[src/rtl/wb_accel_regbank_pkg.sv]
// Shared definitions for the Wishbone accelerator register bank:
// register offsets, CTRL/STATUS bit positions and the handshake FSM states.
package wb_accel_regbank_pkg;

  localparam int unsigned WB_W = 32;

  localparam logic [7:0] OFF_CTRL   = 8'h00;
  localparam logic [7:0] OFF_STATUS = 8'h04;
  localparam logic [7:0] OFF_CH_IN  = 8'h10;
  localparam logic [7:0] OFF_CH_OUT = 8'h30;

  localparam int unsigned CTRL_START   = 0;
  localparam int unsigned CTRL_IRQ_EN  = 1;
  localparam int unsigned STAT_BUSY    = 0;
  localparam int unsigned STAT_DONE    = 1;
  localparam int unsigned STAT_OVERRUN = 2;

  typedef enum logic [1:0] {
    ST_IDLE = 2'd0,
    ST_REQ  = 2'd1,
    ST_WAIT = 2'd2
  } state_e;

  // Byte offset of channel n within a channel register block
  function automatic logic [7:0] ch_off(input logic [7:0] base, input int unsigned n);
    return base + 8'(4 * n);
  endfunction

endpackage

[src/rtl/wb_byte_lane_reg.sv]
// DATA_W-wide register written per Wishbone byte lane, with synchronous clear.
module wb_byte_lane_reg #(
  parameter int unsigned DATA_W = 20
) (
  input  logic                        clk,
  input  logic                        clr,
  input  logic                        we,
  input  logic [((DATA_W+7)/8)-1:0]   sel,
  input  logic [DATA_W-1:0]           wdat,
  output logic [DATA_W-1:0]           q
);

  logic [DATA_W-1:0] mask;

  for (genvar i = 0; i < DATA_W; i++) begin : g_mask
    assign mask[i] = sel[i/8];
  end

  always_ff @(posedge clk) begin
    if (clr) begin
      q <= '0;
    end else if (we) begin
      q <= (q & ~mask) | (wdat & mask);
    end
  end

endmodule

[src/rtl/wb_accel_regbank.sv]
// Wishbone register window fronting a valid/ready accelerator core:
// CH_IN operands, START/IRQ control, BUSY/DONE/OVERRUN status, CH_OUT results.
module wb_accel_regbank
  import wb_accel_regbank_pkg::*;
#(
  parameter logic [31:0] BASE_ADDR = 32'h3003_0000,
  parameter int unsigned NUM_CH    = 2,
  parameter int unsigned DATA_W    = 20
) (
  input  logic                       clk,
  input  logic                       rst_n,
  input  logic                       wbs_cyc_i,
  input  logic                       wbs_stb_i,
  input  logic                       wbs_we_i,
  input  logic [31:0]                wishbone_address,
  input  logic [3:0]                 wbs_sel_i,
  input  logic [31:0]                wbs_dat_i,
  output logic [31:0]                wbs_dat_o,
  output logic                       wbs_ack_o,
  output logic                       core_req_valid,
  input  logic                       core_req_ready,
  output logic [NUM_CH*DATA_W-1:0]   core_in,
  input  logic                       core_rsp_valid,
  input  logic [NUM_CH*DATA_W-1:0]   core_rsp_data,
  output logic                       irq
);

  localparam int unsigned NB = (DATA_W + 7) / 8;

  state_e state_q, state_d;

  logic              ack_q;
  logic [WB_W-1:0]   dat_q;
  logic              irq_en_q;
  logic              done_q;
  logic              ovr_q;
  logic              req_valid_q;
  logic              irq_q;
  logic [DATA_W-1:0] ch_in_q  [NUM_CH];
  logic [DATA_W-1:0] ch_out_q [NUM_CH];

  logic              access;
  logic              wr;
  logic              in_win;
  logic [7:0]        off;
  logic              busy;
  logic              hit_ctrl;
  logic              hit_status;
  logic [NUM_CH-1:0] hit_in;
  logic [NUM_CH-1:0] hit_out;
  logic [WB_W-1:0]   rdata;
  logic              start_wr;
  logic              w1c_done;
  logic              w1c_ovr;
  logic              rsp_fire;

  // Lanes and data bits above DATA_W carry nothing for channel registers
  logic unused_in;
  assign unused_in = ^{wbs_sel_i, wbs_dat_i};

  assign access = wbs_cyc_i && wbs_stb_i && !ack_q;
  assign wr     = access && wbs_we_i;
  assign in_win = (wishbone_address[31:8] == BASE_ADDR[31:8]);
  assign off    = wishbone_address[7:0];
  assign busy   = (state_q != ST_IDLE);

  assign hit_ctrl   = in_win && (off == OFF_CTRL);
  assign hit_status = in_win && (off == OFF_STATUS);

  for (genvar n = 0; n < NUM_CH; n++) begin : g_dec
    assign hit_in[n]  = in_win && (off == ch_off(OFF_CH_IN, n));
    assign hit_out[n] = in_win && (off == ch_off(OFF_CH_OUT, n));
  end

  assign start_wr = wr && hit_ctrl && wbs_sel_i[0] && wbs_dat_i[CTRL_START];
  assign w1c_done = wr && hit_status && wbs_sel_i[0] && wbs_dat_i[STAT_DONE];
  assign w1c_ovr  = wr && hit_status && wbs_sel_i[0] && wbs_dat_i[STAT_OVERRUN];
  assign rsp_fire = (state_q == ST_WAIT) && core_rsp_valid;

  // Read mux; unmapped offsets fall through to zero
  always_comb begin
    rdata = '0;
    if (hit_ctrl) begin
      rdata[CTRL_IRQ_EN] = irq_en_q;
    end
    if (hit_status) begin
      rdata[STAT_BUSY]    = busy;
      rdata[STAT_DONE]    = done_q;
      rdata[STAT_OVERRUN] = ovr_q;
    end
    for (int n = 0; n < NUM_CH; n++) begin
      if (hit_in[n]) begin
        rdata = WB_W'(ch_in_q[n]);
      end
      if (hit_out[n]) begin
        rdata = WB_W'(ch_out_q[n]);
      end
    end
  end

  // Handshake FSM next state
  always_comb begin
    state_d = state_q;
    case (state_q)
      ST_IDLE: if (start_wr)       state_d = ST_REQ;
      ST_REQ:  if (core_req_ready) state_d = ST_WAIT;
      ST_WAIT: if (core_rsp_valid) state_d = ST_IDLE;
      default:                     state_d = ST_IDLE;
    endcase
  end

  always_ff @(posedge clk) begin
    if (!rst_n) begin
      state_q     <= ST_IDLE;
      req_valid_q <= 1'b0;
    end else begin
      state_q     <= state_d;
      req_valid_q <= (state_d == ST_REQ);
    end
  end

  // Single-cycle ack; read data captured on the access edge (pre-write view)
  always_ff @(posedge clk) begin
    if (!rst_n) begin
      ack_q <= 1'b0;
      dat_q <= '0;
    end else begin
      ack_q <= access;
      if (access) begin
        dat_q <= rdata;
      end
    end
  end

  // Control/status; hardware set beats software clear
  always_ff @(posedge clk) begin
    if (!rst_n) begin
      irq_en_q <= 1'b0;
      done_q   <= 1'b0;
      ovr_q    <= 1'b0;
      irq_q    <= 1'b0;
    end else begin
      if (wr && hit_ctrl && wbs_sel_i[0]) begin
        irq_en_q <= wbs_dat_i[CTRL_IRQ_EN];
      end
      if (rsp_fire) begin
        done_q <= 1'b1;
      end else if (w1c_done) begin
        done_q <= 1'b0;
      end
      if (start_wr && busy) begin
        ovr_q <= 1'b1;
      end else if (w1c_ovr) begin
        ovr_q <= 1'b0;
      end
      irq_q <= irq_en_q && done_q;
    end
  end

  for (genvar n = 0; n < NUM_CH; n++) begin : g_ch
    wb_byte_lane_reg #(
      .DATA_W (DATA_W)
    ) u_ch_in (
      .clk  (clk),
      .clr  (!rst_n),
      .we   (wr && hit_in[n] && !busy),
      .sel  (wbs_sel_i[NB-1:0]),
      .wdat (wbs_dat_i[DATA_W-1:0]),
      .q    (ch_in_q[n])
    );

    always_ff @(posedge clk) begin
      if (!rst_n) begin
        ch_out_q[n] <= '0;
      end else if (rsp_fire) begin
        ch_out_q[n] <= core_rsp_data[n*DATA_W +: DATA_W];
      end
    end

    assign core_in[n*DATA_W +: DATA_W] = ch_in_q[n];
  end

  assign wbs_ack_o      = ack_q;
  assign wbs_dat_o      = dat_q;
  assign core_req_valid = req_valid_q;
  assign irq            = irq_q;

endmodule

[config.mk]
export PLATFORM = asap7
export DESIGN_NAME = wb_accel_regbank
export DESIGN_NICKNAME = d
export VERILOG_FILES = /design/src/rtl/wb_accel_regbank_pkg.sv /design/src/rtl/wb_byte_lane_reg.sv /design/src/rtl/wb_accel_regbank.sv
export SDC_FILE = /design/constraint.sdc
export NUM_CORES = 1
export LEC_CHECK = 0
export BUFFER_PORTS_ARGS = -buffer_cell BUFx3_ASAP7_75t_R
export CORE_UTILIZATION = 30
export CORNER = BC
export CTS_CLUSTER_SIZE = 12
export DETAILED_ROUTE_END_ITERATION = 6
export GPL_TIMING_DRIVEN = 0
export PLACE_DENSITY = 0.63
export RECOVER_POWER = 100
export SLEW_MARGIN = 20
export SYNTH_ARGS = -nofsm -noshare
export SYNTH_HDL_FRONTEND = slang
export SYNTH_SLANG_ARGS = --single-unit
[constraint.sdc]
# times in ps, capacitances in fF
create_clock -name clk -period 450 [get_ports clk]
set_input_delay 67.5 -clock clk [delete_from_list [all_inputs] [get_ports clk]]
set_output_delay 67.5 -clock clk [all_outputs]
set_load 3 [all_outputs]
# Word level (Yosys, flattened, before mapping)
# Memories as Yosys holds them, arrays and structs flattened.
# Index checks and enable logic that the tools add are counted.
# totals
input_bits	115
out_inout_bits	75
n_memories	1
elab_cells	78
regBits	80
ram_bits	40
# op_classes
bitwise_logic	8
reduce_logical	30
muxes	20
n_eq_ne	9
# mem_list
name	words	word_bits	read_ports	rd_ports_with_merged_regs	wr	line	source
ch_out_q	2	20	2	0	2	wb_accel_regbank.sv:40	logic [DATA_W-1:0] ch_out_q [NUM_CH];
# ops
op	n
$mux W32	3
$and A20 B20 Y20	3
$mux W20	3
$or A20 B20 Y20	2
$eq A24 B22 Y1 const B	1
$logic_and A1 B1 Y1	23
$not A20 Y20	1
$eq A8 B5 Y1 const B	2
$eq A8 B6 Y1 const B	2
$mux W1	9
$eq A8 B3 Y1 const B	1
$logic_not A8 Y1	1
$mux W2	3
$pmux W2 S3	1
$reduce_bool A2 Y1	3
$eq A2 B1 Y1 const B	2
$mux W3	1
$eq A2 B2 Y1 const B	1
$logic_not A1 Y1	2
$logic_not A2 Y1	1
$or A1 B1 Y1	2

# Logic depth before layout (Yosys ltp)
# Gate-level depths: netlist of run 1.
# logic_depth
depth_word	9
ltp_mapped	9
depth_no_buf	7

# Hierarchy
# Synthesis of run 1 repeated with hierarchy kept, for this count alone.
# hier_totals
hier_cells	657
area_unflattened_um2	81.910
# modules_own_cells
module	cells_each	n_inst	seq_area_each_um2	area_per_inst_um2
wb_accel_regbank	435	1	19.537	53.246
wb_byte_lane_reg	111	2	5.832	14.332

# Worst setup path after synthesis of run 1
# No wires, ideal clock.
# synth_path
kind	in2reg
startpoint	input port wishbone_address[23]
endpoint	register dat_q[10], in the netlist wbs_dat_o[10]
t_required_ps	434.8
path_slack_ps	158.9
path_buffers	2
arrival_ps	275.9
stages	9
setup_ps	15.2
path_cell_list	OR4x1 > OR5x1 > OR3x2 > OR5x1 > BUFx3 > BUFx3 > OA222x2 > INVx1 > OA211x2
# synth_between
elab_chain_cells	6
word_cells_on_any_way	9
cone_classes	1 x eq/ne; 4 x mux; 4 x reduce/logical
# synth_lines
item	line	source
start, declared	wb_accel_regbank.sv:15	input logic [31:0] wishbone_address,
$eq A24 B22 Y1 *	wb_accel_regbank.sv:63	assign in_win = (wishbone_address[31:8] == BASE_ADDR[31:8]);
$logic_and A1 B1 Y1	wb_accel_regbank.sv:71	assign hit_in[n] = in_win && (off == ch_off(OFF_CH_IN, n));
$mux W20	wb_accel_regbank.sv:92	if (hit_in[n]) begin
$mux W32	wb_accel_regbank.sv:95	if (hit_out[n]) begin
$mux W32	wb_accel_regbank.sv:92	
$mux W32 *	wb_accel_regbank.sv:95	
end signal, assigned	wb_accel_regbank.sv:130	dat_q <= rdata;
end, declared	wb_accel_regbank.sv:33	logic [WB_W-1:0] dat_q;
# Mark *: on every way between the ends. The rest lies on a longest branch, timed or not.
# A chain may end at the register's enable or synchronous reset.

# Worst setup path after layout of run 1
# layout_path
startpoint	input port wishbone_address[23]
endpoint	register dat_q[8], in the netlist wbs_dat_o[8]
# Same word-level chain as after synthesis.

==> results of run 1 <==
-- kinds of logic after synthesis --
group	count (synthesis)
other	1
AOI/OAI and AO/OA	196
buffers and inverters	178
DFF	107
and+or+nand+nor	78
-- flip-flops by register name (all words and copies together), names as in the netlist --
| register | count |
|---|---|
| ch_out_q | 40 |
| g_ch.u_ch_in.q | 40 |
| wbs_dat_o | 20 |
| core_req_valid | 1 |
| done_q | 1 |
| irq | 1 |
| irq_en_q | 1 |
| ovr_q | 1 |
| state_q | 1 |
| wbs_ack_o | 1 |
-- placed cells by master, fill, tap and decap left out, types with 17 or more instances in the layout --
| cell | instances |
|---|---|
| OA222x2 | 17 |
| DFFHQNx1 | 107 |
| OA211x2 | 58 |
| AO22x1 | 41 |
| BUFx2 | 111 |
| AOI21x1 | 19 |
| INVx1 | 132 |
| BUFx3 | 100 |
| AND3x1 | 22 |
| AO21x1 | 44 |
-- synthesized netlist by cell type, types with 4 or more instances --
library cell  instances
OR2x2                 7
OA21x2                9
BUFx2                40
OA211x2              58
NOR2x1                7
AND3x1               22
DFFHQNx1            107
OR5x1                 4
NAND2x1              10
OR3x1                 7
BUFx3                 4
AOI21x1              19
OR4x1                 8
INVx1               132
AO21x1               44
AND2x2                6
OA222x2              17
AO22x1               41
-- stage by stage --
step	power, mW	util	hold WS [ps]	area [sq um]	setup slack (ps)
finish	0.682	0.388	24.3	90.4	171
global route	0.698	0.388	21.1	90.4	167
floorplan	0.414	-	39.6	71.8	159
detailed placement	0.455	0.384	42.5	89.2	135
global placement	0.455	0.384	42.6	89.2	135
CTS	0.688	0.393	23.8	91.5	192
-- where the power goes --
group | switching (mW) | total [mW] | internal (mW) | leakage, nW
Sequential | 0.00318 | 0.364 | 0.361 | 17.6
Clock | 0.122 | 0.244 | 0.123 | 1.90
Combinational | 0.0341 | 0.0740 | 0.0399 | 38.1
-- per-layer routing --
metal,track usage,vias to the layer above
M7,0,-
M6,0,0
M2,0.187,3009
M5,0.0318,0
M4,0.0280,123
M1,-,2285
M3,0.138,375
-- critical path, delay by kind of cell --
kind	cells	cell delay, ps
and+or+nand+nor	4	136
AOI/OAI and AO/OA	2	44
buffers and inverters	4	70
-- worst min-delay path by stage --
| stage | start | to | slack [ps] | cells past startpoint |
|---|---|---|---|---|
| finish | core_rsp_data[2] | ch_out_q[0][2] | 24 | 2 |
| global route | core_rsp_data[0] | ch_out_q[0][0] | 21 | 2 |
| CTS | core_rsp_data[2] | ch_out_q[0][2] | 24 | 2 |
| detailed placement | wbs_dat_o[2] | wbs_dat_o[2] | 43 | 1 |
| global placement | wbs_dat_o[2] | wbs_dat_o[2] | 43 | 1 |
| floorplan | irq_en_q | irq | 40 | 1 |
-- layout make-up --
cell class                      count  area (sq um)  share of cell area
Buffer                             46          3.38              0.0374
Timing Repair Buffer              162          13.2               0.147
Sequential cell                   107          31.2               0.345
Multi-Input combinational cell    274          30.7               0.340
Inverter                          132          5.77              0.0639
Tie cell                           12         0.525             0.00581
Clock buffer                       15          2.13              0.0236
Tap cell                          112          3.27              0.0361
Clock inverter                      1         0.102             0.00113
==> impl_metrics.json, run 1 <==
{
  "status": "complete, no violations",
  "worst_clock_skew_ps": 4.69,
  "maxCapViolCount": 0,
  "worstPathCellList": "BUFx2, OR4x1, OR5x1, OR3x1, OR5x1, BUFx2, BUFx2, OA222x2, INVx1, OA211x2",
  "r2r_cells": 7,
  "fp-row-count": 56,
  "top_layer_used": "M5",
  "period_needed_ps": 279,
  "maxSlewHeadroom": 0.852,
  "cts_setup_buffers": 0,
  "yosys.area_share.adder": 0,
  "rsz0062_at_grt": "no",
  "synthSimpleGateAreaFrac": 0.103,
  "synth_comb_area_leader": "compound AO/OA/AOI/OAI gates",
  "setup_viol": 0,
  "ant_nets": 0,
  "fin_cells": 861,
  "syn-cell-area_sq_um": 71.3,
  "wl_m3_um": 848,
  "tns_ps": 0,
  "synth_compound_area_frac": 0.328,
  "wire_per_inst_um": 2.31,
  "cts_root_buf": "BUFx4",
  "crit_arrival_ps": 321,
  "startpoint": "wishbone_address[23]",
  "fin_nets": 859,
  "path_max_fanout": 10,
  "port_buffers": 162,
  "dr.pass1.iters": 3,
  "crit_path_frequent_cell": "BUFx2",
  "synth_top_area_frac": 0.437,
  "drive_gt1_frac": 0.431,
  "dieArea_sq_um": 303,
  "required_ps": 492,
  "hold_class": "in2reg",
  "fmax_mhz": 3580,
  "cp-end-kind": "flip-flop",
  "clk_pin_slew_ps": 24,
  "wl_um": 1990,
  "coreArea_sq_um": 233,
  "cts_made_buffers": 9,
  "io_pins": 190,
  "hpwlAfterDp_um": 1590,
  "viasPerCell": 6.73,
  "grt_usage": 0.0779,
  "htreeDepth": 3,
  "drv_slew": 0,
  "ir_drop_mv": 2.44,
  "ys.flop_type": "DFFHQNx1",
  "die_x_um": 17.4,
  "slowest_delay_ps": 39,
  "yosys_warnings": 1,
  "synthXorXnorAreaFrac": 0,
  "clock-sinks": 107,
  "drc": 0,
  "clk_path_buf_depth": 2,
  "ys_ff_latch": 107,
  "ys_seq_area_frac": 0.437,
  "ctsHoldBuffers": 0,
  "m4_length_um": 170,
  "worstSkewPairLatency_ps": 51,
  "antenna-diode-count": 0,
  "synth.distinct_cells": 29,
  "fillers": 1193,
  "worstSetupPathType": "in2reg",
  "die_h_um": 17.4,
  "setup.worst_path.end": "wbs_dat_o[8]",
  "worst_slew_pin_slew_ps": 47.3,
  "initial_core_util": 0.307,
  "first_global_vias": 5355,
  "ff2ff_setup_slack_ps": 222,
  "vias": 5792,
  "dp_cells": 845,
  "grt_start_max_net_pins": 17,
  "final_hold_viol_count": 0,
  "r2r-end": "g_ch[0].u_ch_in.q[14]",
  "slowest_stage": "OR5x1",
  "synth_area_leader_cell": "DFFHQNx1",
  "async_flop_share": 0,
  "area_growth_pct": 26.7,
  "syn_inst": 560,
  "grt-ovfl-total": 0,
  "cts-resized-gates": 0,
  "first_iter_violations": 120,
  "synth.area.top_cells": "DFFHQNx1, OA211x2, INVx1",
  "p_leak_nw": 57.7,
  "grt_first_pass_wirelength_um": 2910,
  "avgSynthCellArea_sq_um": 0.127,
  "p_per_area_mw_per_mm2": 7550,
  "period_share": 0.621,
  "regToRegStartpoint": "wbs_ack_o",
  "gp_congestion": 0.554,
  "wl_m2_um": 834,
  "cp-start-kind": "primary input",
  "cts_tree": "done"
}
Power figures use the tool's default switching activity.
==> run 2: changes to the inputs <==
- clock period: 450 -> 270 ps (I/O delays scaled with it)
==> run 2 against run 1 <==
- clock skew up 0.40 ps
- core utilization rose by 1.3 points
- critical endpoint is now wbs_dat_o[9]
- via count grew 2.5%
- largest power group unchanged
==> impl_metrics.json, run 2 (synthesis gave the netlist of run 1 again) <==
{
  "status": "complete, no violations",
  "m4_length_um": 173,
  "drv_slew": 0,
  "dr.pass1.iters": 4,
  "ff2ff_setup_slack_ps": 42,
  "multiInputGateArea_sq_um": 30.7,
  "dieArea_sq_um": 303,
  "cp-start-kind": "primary input",
  "fmax_mhz": 4120,
  "min_from": "wbs_dat_i[19]",
  "path_max_fanout": 10,
  "wire_per_inst_um": 2.23,
  "whs_path_depth": 2,
  "clk_pin_slew_ps": 24,
  "final_hold_viol_count": 0,
  "r2r-end": "g_ch[0].u_ch_in.q[14]",
  "antenna-diode-count": 0,
  "period_needed_ps": 243,
  "port_buffers": 162,
  "grt_start_max_net_pins": 17,
  "die_h_um": 17.4,
  "grt_usage": 0.0790,
  "viasPerCell": 6.59,
  "first_global_vias": 5555,
  "coreArea_sq_um": 233,
  "grt-ovfl-total": 0,
  "htreeDepth": 3,
  "vias": 5935,
  "rsz0062_at_grt": "no",
  "layout_common_cells": "BUFx2, INVx1, DFFHQNx1",
  "p_leak_nw": 59.6,
  "drc": 0,
  "p_clk_frac": 0.354,
  "tns_ps": 0,
  "io_pins": 190,
  "intPower_mw": 0.882,
  "first_iter_violations": 99,
  "wl_um": 2010,
  "fin_nets": 899,
  "worst_slew_pin_slew_ps": 47.9,
  "grt_first_pass_wirelength_um": 2970,
  "hold_class": "in2reg",
  "maxSlewHeadroom": 0.850,
  "worstSkewPairLatency_ps": 52,
  "crit_arrival_ps": 285,
  "required_ps": 312,
  "ir_drop_mv": 4.08,
  "final-seq-area_sq_um": 31.2,
  "drive_gt1_frac": 0.460,
  "p_sw_mw": 0.269,
  "setup_viol": 0,
  "ant_nets": 0,
  "wl_m3_um": 863,
  "fin_util": 0.401,
  "wl_m2_um": 843,
  "worst_clock_skew_ps": 5.09,
  "worstSetupPathType": "in2reg",
  "die_x_um": 17.4,
  "netSwitchingFraction": 0.234,
  "cts_made_buffers": 9,
  "cts_setup_buffers": 0,
  "gp_congestion": 0.554,
  "min_to": "g_ch[1].u_ch_in.q[19]",
  "period_share": 0.900,
  "area_growth_pct": 30.9,
  "fp-row-count": 56,
  "r2r_cells": 7,
  "regToRegStartpoint": "wbs_ack_o",
  "clk_path_buf_depth": 2,
  "fillers": 1198,
  "clock-sinks": 107,
  "maxCapViolCount": 0,
  "initial_core_util": 0.307,
  "cts_root_buf": "BUFx4",
  "mostFrequentLayoutCell": "BUFx2",
  "cts_tree": "done",
  "pwr-share-seq": 0.527,
  "p_per_area_mw_per_mm2": 12300,
  "cp-end-kind": "flip-flop",
  "hpwlAfterDp_um": 1590,
  "comb_power_share": 0.119
}
[run 2: worst max-delay path: stages]
cell and delay, ps:
BUFx2 11, OR4x1 25, OR5x1 38, OR3x1 34
OR5x1 39, BUFx2 27, BUFx6f 19, OA222x2 22
INVx1 7, OA211x2 19
[run 2: how the worst max path moves through the flow]
| stage | startpoint | end | slack [ps] | depth (start not counted) |
|---|---|---|---|---|
| 4_1_cts | wishbone_address[23] | g_ch[0].u_ch_in.q[14] | 39 | 9 |
| 5_1_grt | wishbone_address[23] | wbs_dat_o[8] | 23 | 10 |
| 2_1_floorplan | wishbone_address[23] | wbs_dat_o[10] | 6 | 9 |
| 3_3_place_gp | wishbone_address[23] | g_ch[0].u_ch_in.q[11] | -18 | 9 |
| 6_report | wishbone_address[23] | wbs_dat_o[9] | 27 | 10 |
| 3_5_place_dp | wishbone_address[23] | g_ch[0].u_ch_in.q[14] | -18 | 9 |
[run 2: stage by stage]
stage / worst slack [ps] / total power, mW / hold slack [ps] / cell area, sq um / instances
after global placement: -17.6 / 0.758 / 42.6 / 89.2 / 845
after global routing: 23.1 / 1.18 / 4.06 / 93.3 / 901
after floorplan: 5.93 / 0.690 / 39.6 / 71.8 / 571
final: 27.0 / 1.15 / 6.63 / 93.3 / 901
after CTS: 39.0 / 1.16 / 0.0250 / 94.3 / 900
after detailed placement: -18.0 / 0.758 / 42.5 / 89.2 / 845
[run 2: area by class of cell]
| type | count | share of cell area |
|---|---|---|
| clock inverter | 1 | 0.00109 |
| multi-input combinational | 274 | 0.329 |
| inverter | 132 | 0.0619 |
| sequential | 107 | 0.334 |
| tie | 12 | 0.00562 |
| timing repair buffer | 202 | 0.173 |
| tap | 112 | 0.0350 |
| buffer | 46 | 0.0370 |
| clock buffer | 15 | 0.0228 |
[run 2: timing repair]
action                    4_1_cts  5_1_grt
gates resized for setup         0        0
hold endpoints to repair       39        1
hold buffers                   39        1
[run 2: power by group through the flow]
stage                     combinational, mW  clock, mW  sequential (mW)
after global routing                  0.143      0.427            0.607
final                                 0.137      0.408            0.607
after floorplan                      0.0592          0            0.631
after global placement                0.127          0            0.631
after CTS                             0.140      0.413            0.607
after detailed placement              0.127          0            0.631
[run 2: routing by layer]
| metal | vias to the layer above | part of all wire | track usage |
|---|---|---|---|
| M1 | 2365 | - | - |
| M4 | 123 | 0.086 | 0.0277 |
| M5 | 2 | 0.063 | 0.0301 |
| M2 | 3095 | 0.42 | 0.189 |
| M7 | - | 0 | 0 |
| M3 | 350 | 0.43 | 0.143 |
| M6 | 0 | 0 | 0 |
==> run 3: changes to the inputs <==
- CORE_ASPECT_RATIO: default -> 2
- PLACE_DENSITY: 0.63 -> 0.58
==> run 3 against run 2 <==
- final cell count rose by 0.89%
- first-iteration DRC count fell by 27%
- worst hold slack barely moved
- sequential share of layout area rose by 0.26 points
- core utilization fell by 0.60 points
- largest cell class unchanged
==> impl_metrics.json, run 3 (synthesis gave the netlist of run 1 again) <==
{
  "cp-end-kind": "flip-flop",
  "dieArea_sq_um": 307,
  "maxCapViolCount": 0,
  "wl_m3_um": 1020,
  "drive_gt1_frac": 0.431,
  "port_buffers": 162,
  "wire_per_inst_um": 2.29,
  "worstSkewPairLatency_ps": 44,
  "worst_slew_pin_slew_ps": 49.4,
  "period_share": 0.933,
  "fin_util": 0.395,
  "clk_path_buf_depth": 2,
  "worstSetupPathType": "in2reg",
  "drc": 0,
  "grt-ovfl-total": 0,
  "drv_slew": 0,
  "initial_core_util": 0.304,
  "clock-sinks": 107,
  "wl_m2_um": 717,
  "dr.pass1.iters": 4,
  "die_h_um": 23.8,
  "io_pins": 190,
  "setup_viol": 0,
  "p_per_area_mw_per_mm2": 13300,
  "first_iter_violations": 72,
  "hpwlAfterDp_um": 1720,
  "wl_um": 2080,
  "top_layer_used": "M5",
  "final_hold_viol_count": 0,
  "grt_usage": 0.0810,
  "mostFrequentLayoutCell": "INVx1",
  "fin_cells": 909,
  "dp_cells": 893,
  "layout_common_cells": "INVx1, BUFx2, DFFHQNx1",
  "cts_made_buffers": 9,
  "hold_class": "in2reg",
  "cts-resized-gates": 0,
  "vias": 5665,
  "period_needed_ps": 252,
  "ir_drop_mv": 5.21,
  "fillers": 1299,
  "p_leak_nw": 58.8,
  "area_growth_pct": 29.9,
  "crit_arrival_ps": 286,
  "viasPerCell": 6.23,
  "fp-row-count": 80,
  "m4_length_um": 176,
  "rsz0062_at_grt": "no",
  "coreArea_sq_um": 234,
  "cp-start-kind": "primary input",
  "cts_setup_buffers": 0,
  "setup_ws_ps": 18.1,
  "maxSlewHeadroom": 0.846,
  "status": "complete, no violations",
  "grt_first_pass_wirelength_um": 3030,
  "cts_tree": "done",
  "ant_nets": 0,
  "grt_start_max_net_pins": 17,
  "htreeDepth": 3,
  "hold_ws_ps": 6.67,
  "ctsHoldBuffers": 0,
  "die_x_um": 12.9,
  "path_max_fanout": 10,
  "pre_cts_slack_ps": -21.1,
  "first_global_vias": 5586,
  "fin_nets": 859,
  "antenna-diode-count": 0,
  "fmax_mhz": 3970,
  "worst_clock_skew_ps": 3.58,
  "clk_pin_slew_ps": 17,
  "gp_congestion": 0.545,
  "required_ps": 304,
  "cts_root_buf": "BUFx8"
}
[run 3: cell count changes in the layout (fill, tap and decap cells not counted), sizes merged]
cell,before,now
BUF,263,223
[run 3: worst max-delay path: stages]
cell and delay, ps:
BUFx2 11, OR4x1 25, OR5x1 38, OR3x1 34
OR5x1 34, BUFx3 21, BUFx2 26, OA222x2 28
INVx1 6, OA211x2 18
[run 3: cell type report]
| type | instances | area (sq um) | area share |
|---|---|---|---|
| flip-flops and latches | 107 | 31.2 | 0.337 |
| tie cells | 12 | 0.525 | 0.00567 |
| repair buffers | 162 | 13.2 | 0.143 |
| well taps | 160 | 4.67 | 0.0504 |
| inverters | 132 | 5.77 | 0.0623 |
| plain buffers | 46 | 3.51 | 0.0379 |
| clock inverters | 1 | 0.0729 | 0.000787 |
| multi-input cells | 274 | 30.7 | 0.332 |
| clock buffers | 15 | 2.90 | 0.0313 |
[run 3: stage by stage]
step           power, mW  TNS [ps]  area (sq um)
3_3_place_gp       0.758      -632          90.6
5_1_grt             1.26         0          92.6
4_1_cts             1.24         0          93.6
6_report            1.23         0          92.6
3_5_place_dp       0.758      -642          90.6
2_1_floorplan      0.690         0          71.8
[run 3: power by group]
group          leakage (nW)  switching (mW)  internal, mW
sequential             17.6         0.00518         0.605
combinational          38.5          0.0558        0.0664
clock                  2.69           0.208         0.290
total                  58.8           0.269         0.961
[run 3: metal layers]
layer	GRT usage	up-vias
M2	0.158	2941
M6	0	0
M1	-	2285
M3	0.169	323
M7	0	-
M4	0.0286	116
M5	0.0410	0
[run 3: final timing paths]
| kind | startpoint | end | slack (ps) | depth (start not counted) |
|---|---|---|---|---|
| worst min-delay path | core_rsp_data[7] | ch_out_q[0][7] | 7 | 2 |
| worst min register to register | wbs_dat_o[2] | wbs_dat_o[2] | 43 | 1 |
| worst max register to register | wbs_ack_o | g_ch[0].u_ch_in.q[2] | 54 | 7 |
| worst max-delay path | wishbone_address[23] | wbs_dat_o[9] | 18 | 10 |
